## src/rtl/led_seq_pkg.sv

```systemverilog
// led_seq_pkg
// Shared types and constants for the LED sequencer slice.
//   mode_t      : sequencer modes, in advance order OFF -> BLINK -> CHASE -> COUNT
//   ENTRY_*     : LED pattern loaded when a mode is entered
//   SW_IDX_*    : bit positions of the switches in the conditioned switch vector
//   next_mode   : mode that follows a given mode (wraps COUNT -> OFF)
//   entry_leds  : entry pattern for a mode
//   step_leds   : pattern after one step in a mode
package led_seq_pkg;

  typedef enum logic [1:0] {
    MODE_OFF   = 2'd0,
    MODE_BLINK = 2'd1,
    MODE_CHASE = 2'd2,
    MODE_COUNT = 2'd3
  } mode_t;

  localparam logic [3:0] ENTRY_OFF   = 4'b0000;
  localparam logic [3:0] ENTRY_BLINK = 4'b0000;
  localparam logic [3:0] ENTRY_CHASE = 4'b0001;
  localparam logic [3:0] ENTRY_COUNT = 4'b0000;

  localparam int NUM_SW      = 2;
  localparam int SW_IDX_MODE = 0;
  localparam int SW_IDX_RUN  = 1;

  function automatic mode_t next_mode(input mode_t m);
    mode_t n;
    n = MODE_OFF;
    case (m)
      MODE_OFF:   n = MODE_BLINK;
      MODE_BLINK: n = MODE_CHASE;
      MODE_CHASE: n = MODE_COUNT;
      MODE_COUNT: n = MODE_OFF;
      default:    n = MODE_OFF;
    endcase
    return n;
  endfunction

  function automatic logic [3:0] entry_leds(input mode_t m);
    logic [3:0] p;
    p = ENTRY_OFF;
    case (m)
      MODE_OFF:   p = ENTRY_OFF;
      MODE_BLINK: p = ENTRY_BLINK;
      MODE_CHASE: p = ENTRY_CHASE;
      MODE_COUNT: p = ENTRY_COUNT;
      default:    p = ENTRY_OFF;
    endcase
    return p;
  endfunction

  function automatic logic [3:0] step_leds(input mode_t m, input logic [3:0] l);
    logic [3:0] p;
    p = 4'b0000;
    case (m)
      MODE_OFF:   p = 4'b0000;
      MODE_BLINK: p = ~l;
      MODE_CHASE: p = {l[2:0], l[3]};
      MODE_COUNT: p = l + 4'd1;
      default:    p = 4'b0000;
    endcase
    return p;
  endfunction

endpackage

```

## src/rtl/sw_debounce.sv

```systemverilog
// sw_debounce
// Conditions one asynchronous switch: 2-FF synchronizer, optionally followed
// by a stability filter.
// Optional feature macro: LED_SEQ_DEBOUNCE_EN
//   defined   : o_sw follows the synchronized value only after it has differed
//               from o_sw for DEBOUNCE_CYC consecutive cycles
//   undefined : o_sw is the synchronizer output; DEBOUNCE_CYC has no effect
// Ports:
//   i_clk  : clock, rising edge
//   i_nrst : asynchronous active-low reset (all state to 0)
//   i_sw   : raw asynchronous switch
//   o_sw   : conditioned switch level
module sw_debounce #(
  parameter int DEBOUNCE_CYC = 270_000
) (
  input  logic i_clk,
  input  logic i_nrst,
  input  logic i_sw,
  output logic o_sw
);

  logic r_sync1;
  logic r_sync2;

  always_ff @(posedge i_clk or negedge i_nrst) begin
    if (!i_nrst) begin
      r_sync1 <= 1'b0;
      r_sync2 <= 1'b0;
    end else begin
      r_sync1 <= i_sw;
      r_sync2 <= r_sync1;
    end
  end

`ifdef LED_SEQ_DEBOUNCE_EN
  localparam int CW = (DEBOUNCE_CYC > 1) ? $clog2(DEBOUNCE_CYC) : 1;
  localparam logic [CW-1:0] CNT_LAST = CW'(DEBOUNCE_CYC - 1);

  logic [CW-1:0] r_cnt;
  logic          r_out;

  // r_cnt counts consecutive cycles in which the synchronized level disagrees
  // with the output; any agreement restarts the window, so short glitches die.
  always_ff @(posedge i_clk or negedge i_nrst) begin
    if (!i_nrst) begin
      r_cnt <= '0;
      r_out <= 1'b0;
    end else if (r_sync2 == r_out) begin
      r_cnt <= '0;
    end else if (r_cnt == CNT_LAST) begin
      r_cnt <= '0;
      r_out <= r_sync2;
    end else begin
      r_cnt <= r_cnt + CW'(1);
    end
  end

  assign o_sw = r_out;
`else
  // The stability window plays no role in this build.
  logic w_unused_debounce_cyc;
  assign w_unused_debounce_cyc = (DEBOUNCE_CYC > 0);

  assign o_sw = r_sync2;
`endif

endmodule

```

## src/rtl/led_sequencer.sv

```systemverilog
// led_sequencer
// Four-LED pattern sequencer with a mode switch and a run switch.
// Optional feature macro: LED_SEQ_DEBOUNCE_EN (switch stability filtering in
// sw_debounce; without it switches are only synchronized).
// Parameters:
//   CLK_HZ       : fpga_CLK_AUX frequency in Hz
//   TICK_HZ      : pattern step rate; DIV = CLK_HZ/TICK_HZ must be >= 2
//   DEBOUNCE_CYC : switch stability window in cycles (>= 1)
// Ports:
//   fpga_CLK_AUX : clock, rising edge
//   fpga_NRST    : asynchronous active-low reset
//   sw_mode      : async switch, each rising edge advances the mode
//   sw_run       : async switch, 1 = run, 0 = freeze pattern
//   leds         : registered LED pattern
//   mode         : registered current mode
//   tick         : registered one-cycle step strobe
module led_sequencer
  import led_seq_pkg::*;
#(
  parameter int CLK_HZ       = 27_000_000,
  parameter int TICK_HZ      = 1,
  parameter int DEBOUNCE_CYC = 270_000
) (
  input  logic       fpga_CLK_AUX,
  input  logic       fpga_NRST,
  input  logic       sw_mode,
  input  logic       sw_run,
  output logic [3:0] leds,
  output logic [1:0] mode,
  output logic       tick
);

  localparam int DIV = CLK_HZ / TICK_HZ;
  localparam int PW  = $clog2(DIV);
  localparam logic [PW-1:0] PRESC_LAST = PW'(DIV - 1);

  // Cycles after reset release during which mode edges are discarded: long
  // enough for the conditioned sw_mode to reach the real switch level, so a
  // switch already held high at release does not look like a fresh press.
`ifdef LED_SEQ_DEBOUNCE_EN
  localparam int SETTLE_CYC = DEBOUNCE_CYC + 4;
`else
  localparam int SETTLE_CYC = 4;
`endif
  localparam int SCW = $clog2(SETTLE_CYC + 1);
  localparam logic [SCW-1:0] SETTLE_LAST = SCW'(SETTLE_CYC);

  logic [NUM_SW-1:0] w_sw_raw;
  logic [NUM_SW-1:0] w_sw_cond;

  assign w_sw_raw[SW_IDX_MODE] = sw_mode;
  assign w_sw_raw[SW_IDX_RUN]  = sw_run;

  for (genvar gi = 0; gi < NUM_SW; gi++) begin : g_sw
    sw_debounce #(
      .DEBOUNCE_CYC(DEBOUNCE_CYC)
    ) u_sw_debounce (
      .i_clk (fpga_CLK_AUX),
      .i_nrst(fpga_NRST),
      .i_sw  (w_sw_raw[gi]),
      .o_sw  (w_sw_cond[gi])
    );
  end

  mode_t          r_mode;
  logic [3:0]     r_leds;
  logic [PW-1:0]  r_presc;
  logic           r_tick;
  logic           r_mode_prev;
  logic [SCW-1:0] r_settle_cnt;

  mode_t          w_mode_next;
  logic [3:0]     w_leds_next;
  logic [PW-1:0]  w_presc_next;
  logic           w_tick_next;
  logic           w_run;
  logic           w_settled;
  logic           w_mode_rise;

  assign w_run       = w_sw_cond[SW_IDX_RUN];
  assign w_settled   = (r_settle_cnt == SETTLE_LAST);
  assign w_mode_rise = w_sw_cond[SW_IDX_MODE] & ~r_mode_prev & w_settled;

  always_ff @(posedge fpga_CLK_AUX or negedge fpga_NRST) begin
    if (!fpga_NRST) begin
      r_mode       <= MODE_OFF;
      r_leds       <= 4'b0000;
      r_presc      <= '0;
      r_tick       <= 1'b0;
      r_mode_prev  <= 1'b0;
      r_settle_cnt <= '0;
    end else begin
      r_mode      <= w_mode_next;
      r_leds      <= w_leds_next;
      r_presc     <= w_presc_next;
      r_tick      <= w_tick_next;
      r_mode_prev <= w_sw_cond[SW_IDX_MODE];
      if (!w_settled) begin
        r_settle_cnt <= r_settle_cnt + SCW'(1);
      end
    end
  end

  // A mode edge takes priority over everything: it restarts the prescaler
  // and swallows a tick that lands in the same cycle.
  always_comb begin
    w_mode_next  = r_mode;
    w_leds_next  = r_leds;
    w_presc_next = r_presc;
    w_tick_next  = 1'b0;
    if (w_mode_rise) begin
      w_mode_next  = next_mode(r_mode);
      w_leds_next  = entry_leds(next_mode(r_mode));
      w_presc_next = '0;
    end else if (w_run) begin
      if (r_tick) begin
        w_leds_next = step_leds(r_mode, r_leds);
      end
      if (r_presc == PRESC_LAST) begin
        w_presc_next = '0;
        w_tick_next  = 1'b1;
      end else begin
        w_presc_next = r_presc + PW'(1);
      end
    end
  end

  assign leds = r_leds;
  assign mode = r_mode;
  assign tick = r_tick;

endmodule

```

## config.mk

```make
export PLATFORM = asap7
export DESIGN_NAME = led_sequencer
export DESIGN_NICKNAME = d
export VERILOG_FILES = /design/src/rtl/led_seq_pkg.sv /design/src/rtl/sw_debounce.sv /design/src/rtl/led_sequencer.sv
export SDC_FILE = /design/constraint.sdc
export NUM_CORES = 1
export LEC_CHECK = 0
export ABC_AREA = 1
export BUFFER_PORTS_ARGS = -buffer_cell BUFx4_ASAP7_75t_R
export CORE_ASPECT_RATIO = 0.7
export CORE_MARGIN = 1
export CORE_UTILIZATION = 30
export CORNER = BC
export DETAILED_ROUTE_END_ITERATION = 10
export HOLD_SLACK_MARGIN = 12.0
export SLEW_MARGIN = 15
export SYNTH_ARGS = -nofsm -noshare
export SYNTH_HDL_FRONTEND = slang
export SYNTH_SLANG_ARGS = --single-unit
```

## constraint.sdc

```tcl
# times in ps, capacitances in fF
create_clock -name fpga_CLK_AUX -period 520 [get_ports fpga_CLK_AUX]
set_clock_uncertainty 5 [all_clocks]
set_input_delay 156 -clock fpga_CLK_AUX [delete_from_list [all_inputs] [get_ports fpga_CLK_AUX]]
set_output_delay 156 -clock fpga_CLK_AUX [all_outputs]
set_load 1 [all_outputs]
```

=== Word level (Yosys, flattened, before mapping) ===
Cells that the tools add are included.

* Bitwise logic cells: 4
* Equal/unequal tests: 8
* Reductions and logical operators: 6
* Add/subtract/negate cells: 3
* Multiplexer cells: 13

{| class="wikitable"
|+ Operator list
! cell !! count
|-
| $mux W25 || 3
|-
| $add A25 B1 Y25 const B || 1
|-
| $eq A25 B25 Y1 const B || 1
|-
| $pmux W4 S4 || 1
|-
| $mux W4 || 3
|-
| $eq A2 B2 Y1 const B || 4
|-
| $pmux W2 S4 || 1
|-
| $pmux W4 S2 || 1
|-
| $add A4 B1 Y4 const B || 1
|-
| $eq A2 B1 Y1 const B || 2
|-
| $logic_not A2 Y1 || 2
|-
| $not A4 Y4 || 1
|-
| $reduce_bool A2 Y1 || 2
|-
| $add A3 B1 Y3 const B || 1
|-
| $eq A3 B3 Y1 const B || 1
|-
| $mux W1 || 3
|-
| $reduce_or A3 Y1 || 1
|-
| $and A1 B1 Y1 || 2
|-
| $mux W2 || 1
|-
| $reduce_and A2 Y1 || 1
|-
| $not A1 Y1 || 1
|}

* Bits of input ports: 4
* Output and inout bits: 7
* Flip-flop bits (word level): 40
* Logic and storage cells: 44

=== Longest topological paths before layout ===
Gate-level depths: netlist of the first run.

* Word-level depth: 8
* Mapped depth: 9
* Mapped depth without buffers: 8

=== By module ===
A second synthesis of the first run with hierarchy kept.

* Cells, all modules: 266
* Area, all modules: 37.062 µm²

{| class="wikitable"
|+ Modules (own cells, without submodules)
! module !! seq. area each (µm²) !! cells each !! times used !! area an instance (µm²)
|-
| led_sequencer || 13.647 || 256 || 1 || 35.167
|-
| sw_debounce || 0.758 || 5 || 2 || 0.948
|}

=== Least setup slack after synthesis of the first run ===
No wires, ideal clock.

* Path type: register to output
* Start: reg r_mode[1], in the netlist mode[1]
* End: out mode[1]
* Stages on the path, launching flop included: 2
* Data arrival time: 70.4 ps
* Buffers on the path: 0
* Data required time: 359.0 ps
* Path slack: 288.6 ps
* Cell sequence: DFFASRHQNx1 > INVx1

{| class="wikitable"
|+ RTL lines
! item !! line !! text
|-
| start, declared || led_sequencer.sv:65 || <nowiki>mode_t r_mode;</nowiki>
|-
| start signal, assigned || led_sequencer.sv:93 || <nowiki>r_mode <= w_mode_next;</nowiki>
|-
| end, declared || led_sequencer.sv:29 || <nowiki>output logic [1:0] mode,</nowiki>
|}

No word-level cell between the ends.

=== Worst setup path after layout of the first run ===
* Start: reg r_mode[1], in the netlist mode[1]
* End: out mode[1]

No word-level cell between the ends.

==> results of run 1 <==
==> worst paths after layout <==
check                                                         from                              endpoint  slack [ps]  cells after the start
max in group asynchronous                                fpga_NRST                r_presc[3]$_DFFE_PN0P_         369                      1
min in group asynchronous                                fpga_NRST               r_presc[20]$_DFFE_PN0P_         120                      1
min                        g_sw[1].u_sw_debounce.r_sync1$_DFF_PN0_  g_sw[1].u_sw_debounce.o_sw$_DFF_PN0_          26                      1
max reg2reg                            r_settle_cnt[0]$_DFFE_PN0N_               r_presc[14]$_DFFE_PN0P_         263                      8
max                                            mode[1]$_DFFE_PN0P_                               mode[1]         214                      2
min reg2reg                g_sw[1].u_sw_debounce.r_sync1$_DFF_PN0_  g_sw[1].u_sw_debounce.o_sw$_DFF_PN0_          26                      1
==> final cells by class <==
cell class | count | area, um^2
Tap cell | 68 | 1.98
Sequential cell | 40 | 15.2
Clock buffer | 7 | 0.816
Tie cell | 40 | 1.75
Fill cell | 599 | 80.4
Multi-Input combinational cell | 193 | 20.7
Timing Repair Buffer | 10 | 1.02
Inverter | 34 | 1.59
==> worst register-to-register path: cells and delay by family (launching register included) <==
family	cells	stage delay [ps]
xor+xnor	1	27
buf+inv	1	29
simple gates	6	127
flops	1	57
==> layer usage <==
layer,wire [um],GRT usage [%],up-vias
M1,-,-,925
M2,334,12.7,1365
M3,279,7.89,70
M4,42,1.74,10
M5,5,0.621,0
M6,0,0,0
M7,0,0,-
==> power by group <==
group          internal (mW)  total (mW)  switching, mW
registers             0.0844      0.0971         0.0127
clock network         0.0385      0.0769         0.0384
logic                 0.0352      0.0703         0.0350
total                  0.158       0.244         0.0861
==> cell usage in the layout (no fill, tap or decap), types with 6 or more instances in the layout <==
cell	instances
XOR2x2	10
INVx1	29
OAI21x1	15
NOR2x2	9
AND2x2	7
NAND2x2	6
TIEHIx1	40
AND3x1	16
BUFx4	15
AO21x1	13
NAND2x1	34
AOI21x1	7
NOR2x1	42
NAND3x1	8
DFFASRHQNx1	40
==> state kept, by name, indices dropped and copies added, names as in the netlist <==
| name | cells |
|---|---|
| r_presc | 25 |
| leds | 4 |
| r_settle_cnt | 3 |
| g_sw.u_sw_debounce.o_sw | 2 |
| g_sw.u_sw_debounce.r_sync1 | 2 |
| mode | 2 |
| r_mode_prev | 1 |
| tick | 1 |
==> cell usage after synthesis, types with 6 or more instances <==
library cell and n:
XOR2x2 10, NAND2x2 6, AO21x1 13, NAND3x1 8, DFFASRHQNx1 40, AOI21x1 7
AND2x2 7, NAND2x1 34, NOR2x1 42, NOR2x2 9, INVx1 29, OAI21x1 15
AND3x1 16
==> per-stage QoR <==
step                      cells  total power, mW
after CTS                   392            0.246
after global placement      385            0.169
after global routing        392            0.254
after floorplan             315            0.154
final                       392            0.244
after detailed placement    385            0.170
==> logic make-up after synthesis <==
kind of cell	after synthesis	synth area share (%)
and+or+nand+nor	134	35.6
AOI/OAI and AO/OA	45	12.7
buffers and inverters	42	6.14
DFF	40	39.6
xor gates and xnor gates	14	5.87
other	1	0.114
==> results_dict.tcl, run 1 <==
set metrics [dict create \
    status "finished, final reports clean" \
    design_area_um2 43.0 \
    port_buffers 10 \
    num_antenna_cells 0 \
    critical_path_class "flip-flop to output pin" \
    synthCells 276 \
    worstSetupEndpointType "output pin" \
    worst_hold_slack_ps 25.9 \
    rows 34 \
    grt_pass1_vias 2153 \
    finalHoldViolCount 0 \
    wirelength_um 662 \
    avgSynthCellArea_um2 0.139 \
    clock_path_buffers 2 \
    grt_use_total_pct 4.67 \
    fin_nets 328 \
    synth_top_cell_area_share_pct 39.6 \
    drcViolationCount 0 \
    cp.required_ps 359 \
    worst-path-buf-inv 2 \
    power_density_nw_per_um2 5680 \
    synth_warnings 1 \
    numClockSinks 40 \
    cp.arrival_ps 145 \
    max_freq_mhz 3270 \
    holdCritPathClass "flip-flop to flip-flop" \
    dr.pass1.iters 3 \
    seq_area_frac_synth_pct 39.6 \
    cts_buffers 5 \
    dp_slack_ps 261 \
    crit_path_max_fanout 6 \
    tns_ps 0 \
    initial_utilization_pct 31.0 \
    hpwl_um 497 \
    hold_buffers 0 \
    min_period_ps 306 \
    postPlaceCellArea_um2 42.2 \
    drtIter0Drc 35 \
    root_buffer "BUFx4" \
    crit_path_top_delay_cell "DFFASRHQNx1" \
    io-pin-count 11 \
    cellLeakagePower_nw 19.9 \
    die_h_um 11.4 \
    cp_cell_sequence "INVx1 -> BUFx4" \
    worstMarginPinSlew_ps 82.7 \
    clkTransAtPathRegs_ps 18 \
    cts_tree "done" \
    slowest_delay_ps 52 \
    num_vias 2370 \
    async_flop_share_pct 100 \
    grt_max_degree 41 \
    period_share_pct 58.8 \
    cts_setup_buffers 0 \
    rsz0062_at_grt "no" \
    vias_per_cell 6.05 \
    fin_util_pct 34.8 \
    die_w_um 15.5 \
    coreArea_um2 123 \
    grt.overflow.total 0 \
    cp-start-kind "flip-flop" \
    wl_per_cell_um 1.69 \
    h-tree-depth 2 \
    dieArea_um2 177 \
    setup_viol 0 \
    max-slew-margin-rel_pct 74.1 \
    slew_violations 0 \
    grt_pass1_wl_um 1070 \
    synth_flop_cell "DFFASRHQNx1" \
    cts_resized 0 \
    areaGrowthSynthToFinish_pct 12.5 \
    synth_cell_types 30 \
    synth_area_leaders "DFFASRHQNx1 40%, NOR2x1 9.6%, NAND2x1 7.8%" \
    synth_largest_area_cell "DFFASRHQNx1" \
    clk_latency_ps 42 \
    ir_drop_v 0.00198 \
    syn_area_um2 38.2 \
    ys_ff_latch 40 \
    drive_above_1_share_pct 21.6 \
    ant_nets 0 \
    cp_top_family "flip-flops" \
    place_congestion 0.543 \
    worst_slack_ps 214 \
    maxCapViolCount 0 \
]
No activity file was read; power rests on OpenSTA's default activity.
==> run 2, diff against run 1 <==
==> constraint.sdc (replaced) <==
# times in ps, capacitances in fF
create_clock -name fpga_CLK_AUX -period 280 [get_ports fpga_CLK_AUX]
set_clock_uncertainty 5 [all_clocks]
set_input_delay 84 -clock fpga_CLK_AUX [delete_from_list [all_inputs] [get_ports fpga_CLK_AUX]]
set_output_delay 84 -clock fpga_CLK_AUX [all_outputs]
set_load 1 [all_outputs]
==> run 2 against run 1 <==
Compared with the run above: critical path depth is the same; largest cell class unchanged; sequential power increased by 85%; worst setup slack worse by 170 ps; critical endpoint unchanged; final cell count is 0.51% higher; clock power up 91%; highest routed layer unchanged; sequential share of layout area is 0.14 points lower.
==> results_dict.tcl, run 2 (synthesis results as in run 1) <==
set metrics [dict create \
    rows 34 \
    cts_buffers 5 \
    wl_per_cell_um 1.70 \
    worstSetupEndpointType "output pin" \
    dr.pass1.iters 2 \
    status "finished, final reports clean" \
    period_share_pct 84.6 \
    max-slew-margin-rel_pct 72.9 \
    min_period_ps 237 \
    power_density_nw_per_um2 10700 \
    cp.required_ps 191 \
    num_antenna_cells 0 \
    grt_pass1_wl_um 1080 \
    tns_ps 0 \
    holdCritPathClass "flip-flop to flip-flop" \
    cellLeakagePower_nw 20.0 \
    fin_nets 329 \
    drive_above_1_share_pct 22.1 \
    areaGrowthSynthToFinish_pct 12.9 \
    grt_max_degree 41 \
    coreArea_um2 123 \
    top_register "r_presc" \
    worstReg2RegEnd "r_presc[11]$_DFFE_PN0P_" \
    critical_path_class "flip-flop to output pin" \
    die_h_um 11.4 \
    layout_commonest_cell "NOR2x1" \
    most-common-layout-cells "42 x NOR2x1, 40 x DFFASRHQNx1, 40 x TIEHIx1" \
    cts_setup_buffers 0 \
    r2r_cells 8 \
    initial_utilization_pct 31.0 \
    crit_path_top_delay_cell "DFFASRHQNx1" \
    cts_tree "done" \
    n_fill_cell 600 \
    ant_nets 0 \
    vias_per_cell 6.12 \
    critPathLaunch "mode[1]$_DFFE_PN0P_" \
    slew_violations 0 \
    drtIter0Drc 39 \
    port_buffers 10 \
    cp.arrival_ps 148 \
    finalHoldViolCount 0 \
    num_vias 2411 \
    root_buffer "BUFx4" \
    hold_buffers 0 \
    clkTransAtPathRegs_ps 19 \
    clk_latency_ps 43 \
    worstMarginPinSlew_ps 86.7 \
    dieArea_um2 177 \
    r2r-start "r_settle_cnt[0]$_DFFE_PN0N_" \
    drcViolationCount 0 \
    clock_path_buffers 2 \
    maxCapViolCount 0 \
    grt_pass1_vias 2097 \
    endpoint "mode[1]" \
    h-tree-depth 2 \
    numClockSinks 40 \
    hpwl_um 515 \
    dp_cells 386 \
    total_power_mw 0.460 \
    rrSetupSlack_ps 53 \
    cp_cell_sequence "INVx1 -> BUFx4" \
    die_w_um 15.5 \
    grt.overflow.total 0 \
    crit_path_max_fanout 6 \
    slowest_delay_ps 53 \
    io-pin-count 11 \
    largest_reg_flops 25 \
    worst_slack_ps 43.2 \
    place_congestion 0.525 \
    max_freq_mhz 4220 \
    wirelength_um 668 \
    cts_resized 0 \
    ir_drop_v 0.00328 \
    cp-start-kind "flip-flop" \
    rsz0062_at_grt "no" \
    dp_slack_ps 58.0 \
    grt_use_total_pct 4.69 \
    stdcell_count 394 \
    setup_viol 0 \
]
==> run 2: cell count changes in the layout (fill, tap and decap cells not counted) <==
cell   change
BUFx2      -1
BUFx3      +1
INVx4      +1
INVx3      +1
==> run 2: power breakdown <==
part | leakage [nW] | total, mW | internal [mW] | switching (mW)
clock | 0.723 | 0.147 | 0.0710 | 0.0765
combinational | 15.1 | 0.132 | 0.0657 | 0.0667
sequential | 4.19 | 0.180 | 0.157 | 0.0237
total | 20.0 | 0.460 | 0.293 | 0.167
==> run 2: critical path: cells and delay by family (launching register included) <==
kind,cells,cell delay (ps)
flops,1,53
buf+inv,2,52
==> run 2: routing by layer <==
layer,vias to the layer above,wire (um),GRT usage [%]
M4,12,40,1.54
M2,1376,361,13.8
M7,-,0,0
M1,928,-,-
M3,95,259,7.19
M6,0,0,0
M5,0,7,0.690
==> run 2: metrics by stage <==
step / hold WS, ps / area (um^2) / utilization, %
2_1_floorplan: 25.8 / 39.9 / -
3_3_place_gp: 26.0 / 42.3 / 34.3
3_5_place_dp: 26.2 / 42.3 / 34.3
4_1_cts: 26.5 / 43.2 / 35.0
5_1_grt: 27.2 / 43.2 / 35.0
6_report: 26.2 / 43.2 / 35.0
==> run 2: final cells by class <==
class	instances	area (um^2)	area share, %
clock buffer	6	0.744	1.72
clock inverter	2	0.160	0.371
inverter	34	1.59	3.68
multi-input combinational	193	20.7	47.9
sequential	40	15.2	35.1
tap	68	1.98	4.59
tie	40	1.75	4.05
timing repair buffer	11	1.11	2.57
==> run 2: worst min-delay path by stage <==
stage                                            startpoint                                    to  slack (ps)  cells past startpoint
CTS                 g_sw[1].u_sw_debounce.r_sync1$_DFF_PN0_  g_sw[1].u_sw_debounce.o_sw$_DFF_PN0_          27                      1
finish              g_sw[1].u_sw_debounce.r_sync1$_DFF_PN0_  g_sw[1].u_sw_debounce.o_sw$_DFF_PN0_          26                      1
detailed placement  g_sw[0].u_sw_debounce.r_sync1$_DFF_PN0_  g_sw[0].u_sw_debounce.o_sw$_DFF_PN0_          26                      1
global placement    g_sw[1].u_sw_debounce.r_sync1$_DFF_PN0_  g_sw[1].u_sw_debounce.o_sw$_DFF_PN0_          26                      1
floorplan           g_sw[0].u_sw_debounce.r_sync1$_DFF_PN0_  g_sw[0].u_sw_debounce.o_sw$_DFF_PN0_          26                      1
global route        g_sw[1].u_sw_debounce.r_sync1$_DFF_PN0_  g_sw[1].u_sw_debounce.o_sw$_DFF_PN0_          27                      1
==> run 3, diff against run 2 <==
--- a/config.mk
+++ b/config.mk
@@ -5,7 +5,7 @@
 export SDC_FILE = /design/constraint.sdc
 export NUM_CORES = 1
 export LEC_CHECK = 0
-export ABC_AREA = 1
+export ABC_AREA = 0
 export BUFFER_PORTS_ARGS = -buffer_cell BUFx4_ASAP7_75t_R
 export CORE_ASPECT_RATIO = 0.7
 export CORE_MARGIN = 1
==> constraint.sdc (replaced) <==
# times in ps, capacitances in fF
create_clock -name fpga_CLK_AUX -period 216 [get_ports fpga_CLK_AUX]
set_clock_uncertainty 5 [all_clocks]
set_input_delay 64.8 -clock fpga_CLK_AUX [delete_from_list [all_inputs] [get_ports fpga_CLK_AUX]]
set_output_delay 64.8 -clock fpga_CLK_AUX [all_outputs]
set_load 1 [all_outputs]
==> run 3 against run 2 <==
Compared with the run above: power up 22%; first-iteration DRC count rose to 3.6 times the previous value; worst hold slack lost 6.2 ps; non-clock buffer count rose by 25; critical path depth increased by 3; highest routed layer unchanged; global-route usage rose by 0.30 points; sequential share of layout area up 3.9 points.
==> results_dict.tcl, run 3 <==
set metrics [dict create \
    crit_path_max_fanout 5 \
    grt_use_total_pct 4.99 \
    worstSetupEndpointType "flip-flop" \
    dp_slack_ps 0.734 \
    initial_utilization_pct 31.0 \
    async_flop_share_pct 100 \
    max_freq_mhz 4720 \
    cp_cell_sequence "OR4x1 -> OR3x2 -> AO211x2 -> XOR2x2 -> AND2x2" \
    syn_area_um2 31.7 \
    grt.overflow.total 0 \
    clock_path_buffers 2 \
    cts_tree "done" \
    holdCritPathClass "primary input to flip-flop" \
    synthCells 212 \
    avgSynthCellArea_um2 0.149 \
    largest_reg_flops 25 \
    ant_nets 0 \
    areaGrowthSynthToFinish_pct 22.8 \
    drive_above_1_share_pct 34.0 \
    synth_area_leaders "DFFASRHQNx1 48%, OR3x1 5.8%, AND3x1 4.1%" \
    total_power_mw 0.563 \
    num_antenna_cells 0 \
    cp.arrival_ps 236 \
    port_buffers 10 \
    wl_per_cell_um 1.79 \
    ys_ff_latch 40 \
    seq_area_frac_synth_pct 47.9 \
    num_vias 2342 \
    cp.required_ps 240 \
    hpwl_um 432 \
    maxCapViolCount 0 \
    synth_top_cell_area_share_pct 47.9 \
    crit_path_top_delay_cell "DFFASRHQNx1" \
    stdcell_count 350 \
    slew_violations 0 \
    fin_nets 291 \
    drtIter0Drc 141 \
    cp_top_family "simple AND/OR/NAND/NOR gates" \
    most-common-layout-cells "40 x DFFASRHQNx1, 40 x TIEHIx1, 26 x BUFx3" \
    root_buffer "BUFx4" \
    die_h_um 10.6 \
    hold_buffers 0 \
    worstMarginPinSlew_ps 79.3 \
    worst-path-buf-inv 0 \
    coreArea_um2 102 \
    vias_per_cell 6.69 \
    dieArea_um2 151 \
    top_register "r_presc" \
    yosysMostFrequentCell "DFFASRHQNx1" \
    place_congestion 0.553 \
    critical_path_class "flip-flop to flip-flop" \
    setup_viol 0 \
    synth_largest_area_cell "DFFASRHQNx1" \
    cellLeakagePower_nw 20.4 \
    hold_path_depth 1 \
    cts_buffers 5 \
    period_share_pct 98.1 \
    drcViolationCount 0 \
    min_period_ps 212 \
    h-tree-depth 2 \
    io-pin-count 11 \
    status "finished, final reports clean" \
    grt_pass1_vias 1953 \
    synth_warnings 1 \
    synthTopCellsByCount "40 x DFFASRHQNx1, 22 x INVx1, 21 x OR3x1, 15 x AND3x1" \
    ir_drop_v 0.00299 \
    dr.pass1.iters 2 \
    synth_cell_types 24 \
    slowest_delay_ps 54 \
    r2r_cells 5 \
    grt_pass1_wl_um 970 \
    clk_latency_ps 42 \
    grt_max_degree 41 \
    power_density_nw_per_um2 14500 \
    numClockSinks 40 \
    wirelength_um 626 \
    finalHoldViolCount 0 \
    clkTransAtPathRegs_ps 18 \
    rsz0062_at_grt "no" \
    worst_slack_ps 4.17 \
    crit_cells 5 \
    dp_cells 336 \
    cp-start-kind "flip-flop" \
    tns_ps 0 \
    rows 31 \
    max-slew-margin-rel_pct 75.2 \
    die_w_um 14.3 \
    synth_flop_cell "DFFASRHQNx1" \
]
-- run 3: final cells by class --
| class | instances | area, um^2 |
|---|---|---|
| Clock buffer | 7 | 0.816 |
| Clock inverter | 1 | 0.0729 |
| Inverter | 22 | 0.962 |
| Sequential cell | 40 | 15.2 |
| Fill cell | 502 | 63.2 |
| Tap cell | 62 | 1.81 |
| Tie cell | 40 | 1.75 |
| Timing Repair Buffer | 36 | 3.30 |
| Multi-Input combinational cell | 142 | 15.0 |
-- run 3: path summary, 6_finish.rpt --
| check | start | endpoint | slack (ps) |
|---|---|---|---|
| min | sw_mode | g_sw[0].u_sw_debounce.r_sync1$_DFF_PN0_ | 20 |
| min in group asynchronous | fpga_NRST | r_settle_cnt[0]$_DFFE_PN0N_ | 28 |
| min reg2reg | g_sw[1].u_sw_debounce.r_sync1$_DFF_PN0_ | g_sw[1].u_sw_debounce.o_sw$_DFF_PN0_ | 24 |
| max in group asynchronous | fpga_NRST | r_presc[9]$_DFFE_PN0P_ | 157 |
| max reg2reg | r_presc[2]$_DFFE_PN0P_ | r_presc[16]$_DFFE_PN0P_ | 4 |
| max | r_presc[2]$_DFFE_PN0P_ | r_presc[16]$_DFFE_PN0P_ | 4 |
-- run 3: where the power goes --
group | switching [mW] | total, mW | internal (mW) | leakage, nW
logic | 0.0794 | 0.154 | 0.0744 | 15.5
clock network | 0.0957 | 0.191 | 0.0950 | 0.701
registers | 0.0171 | 0.219 | 0.202 | 4.18
total | 0.192 | 0.563 | 0.371 | 20.4
-- run 3: layer usage --
metal | GRT usage (%) | vias to the layer above | routed length [um]
M4 | 1.70 | 13 | 42
M7 | 0 | - | 0
M2 | 13.3 | 1374 | 296
M5 | 1.04 | 0 | 9
M6 | 0 | 0 | 0
M3 | 8.46 | 98 | 278
M1 | - | 857 | -
-- run 3: cell families after synthesis --
| group | after synthesis | share of synthesized area, % |
|---|---|---|
| AOI/OAI and AO/OA | 42 | 15.6 |
| xor gates and xnor gates | 11 | 5.57 |
| buffers and inverters | 30 | 5.34 |
| DFF | 40 | 47.9 |
| other | 1 | 0.138 |
| and+or+nand+nor | 88 | 25.4 |
-- run 3: timing repair --
item,in CTS,in global routing
cloned,0,1
endpoints found under the setup margin,2,6
pin swaps,0,4
setup buffers,1,4
resized for setup,0,2
-- run 3: metrics by stage --
stage | utilization [%] | hold WS (ps) | area [um^2]
global route | 38.1 | 17.4 | 38.9
global placement | 36.5 | 26.1 | 37.3
detailed placement | 36.5 | 26.1 | 37.3
CTS | 37.5 | 19.1 | 38.3
finish | 38.1 | 20.0 | 38.9
floorplan | - | 25.8 | 33.4
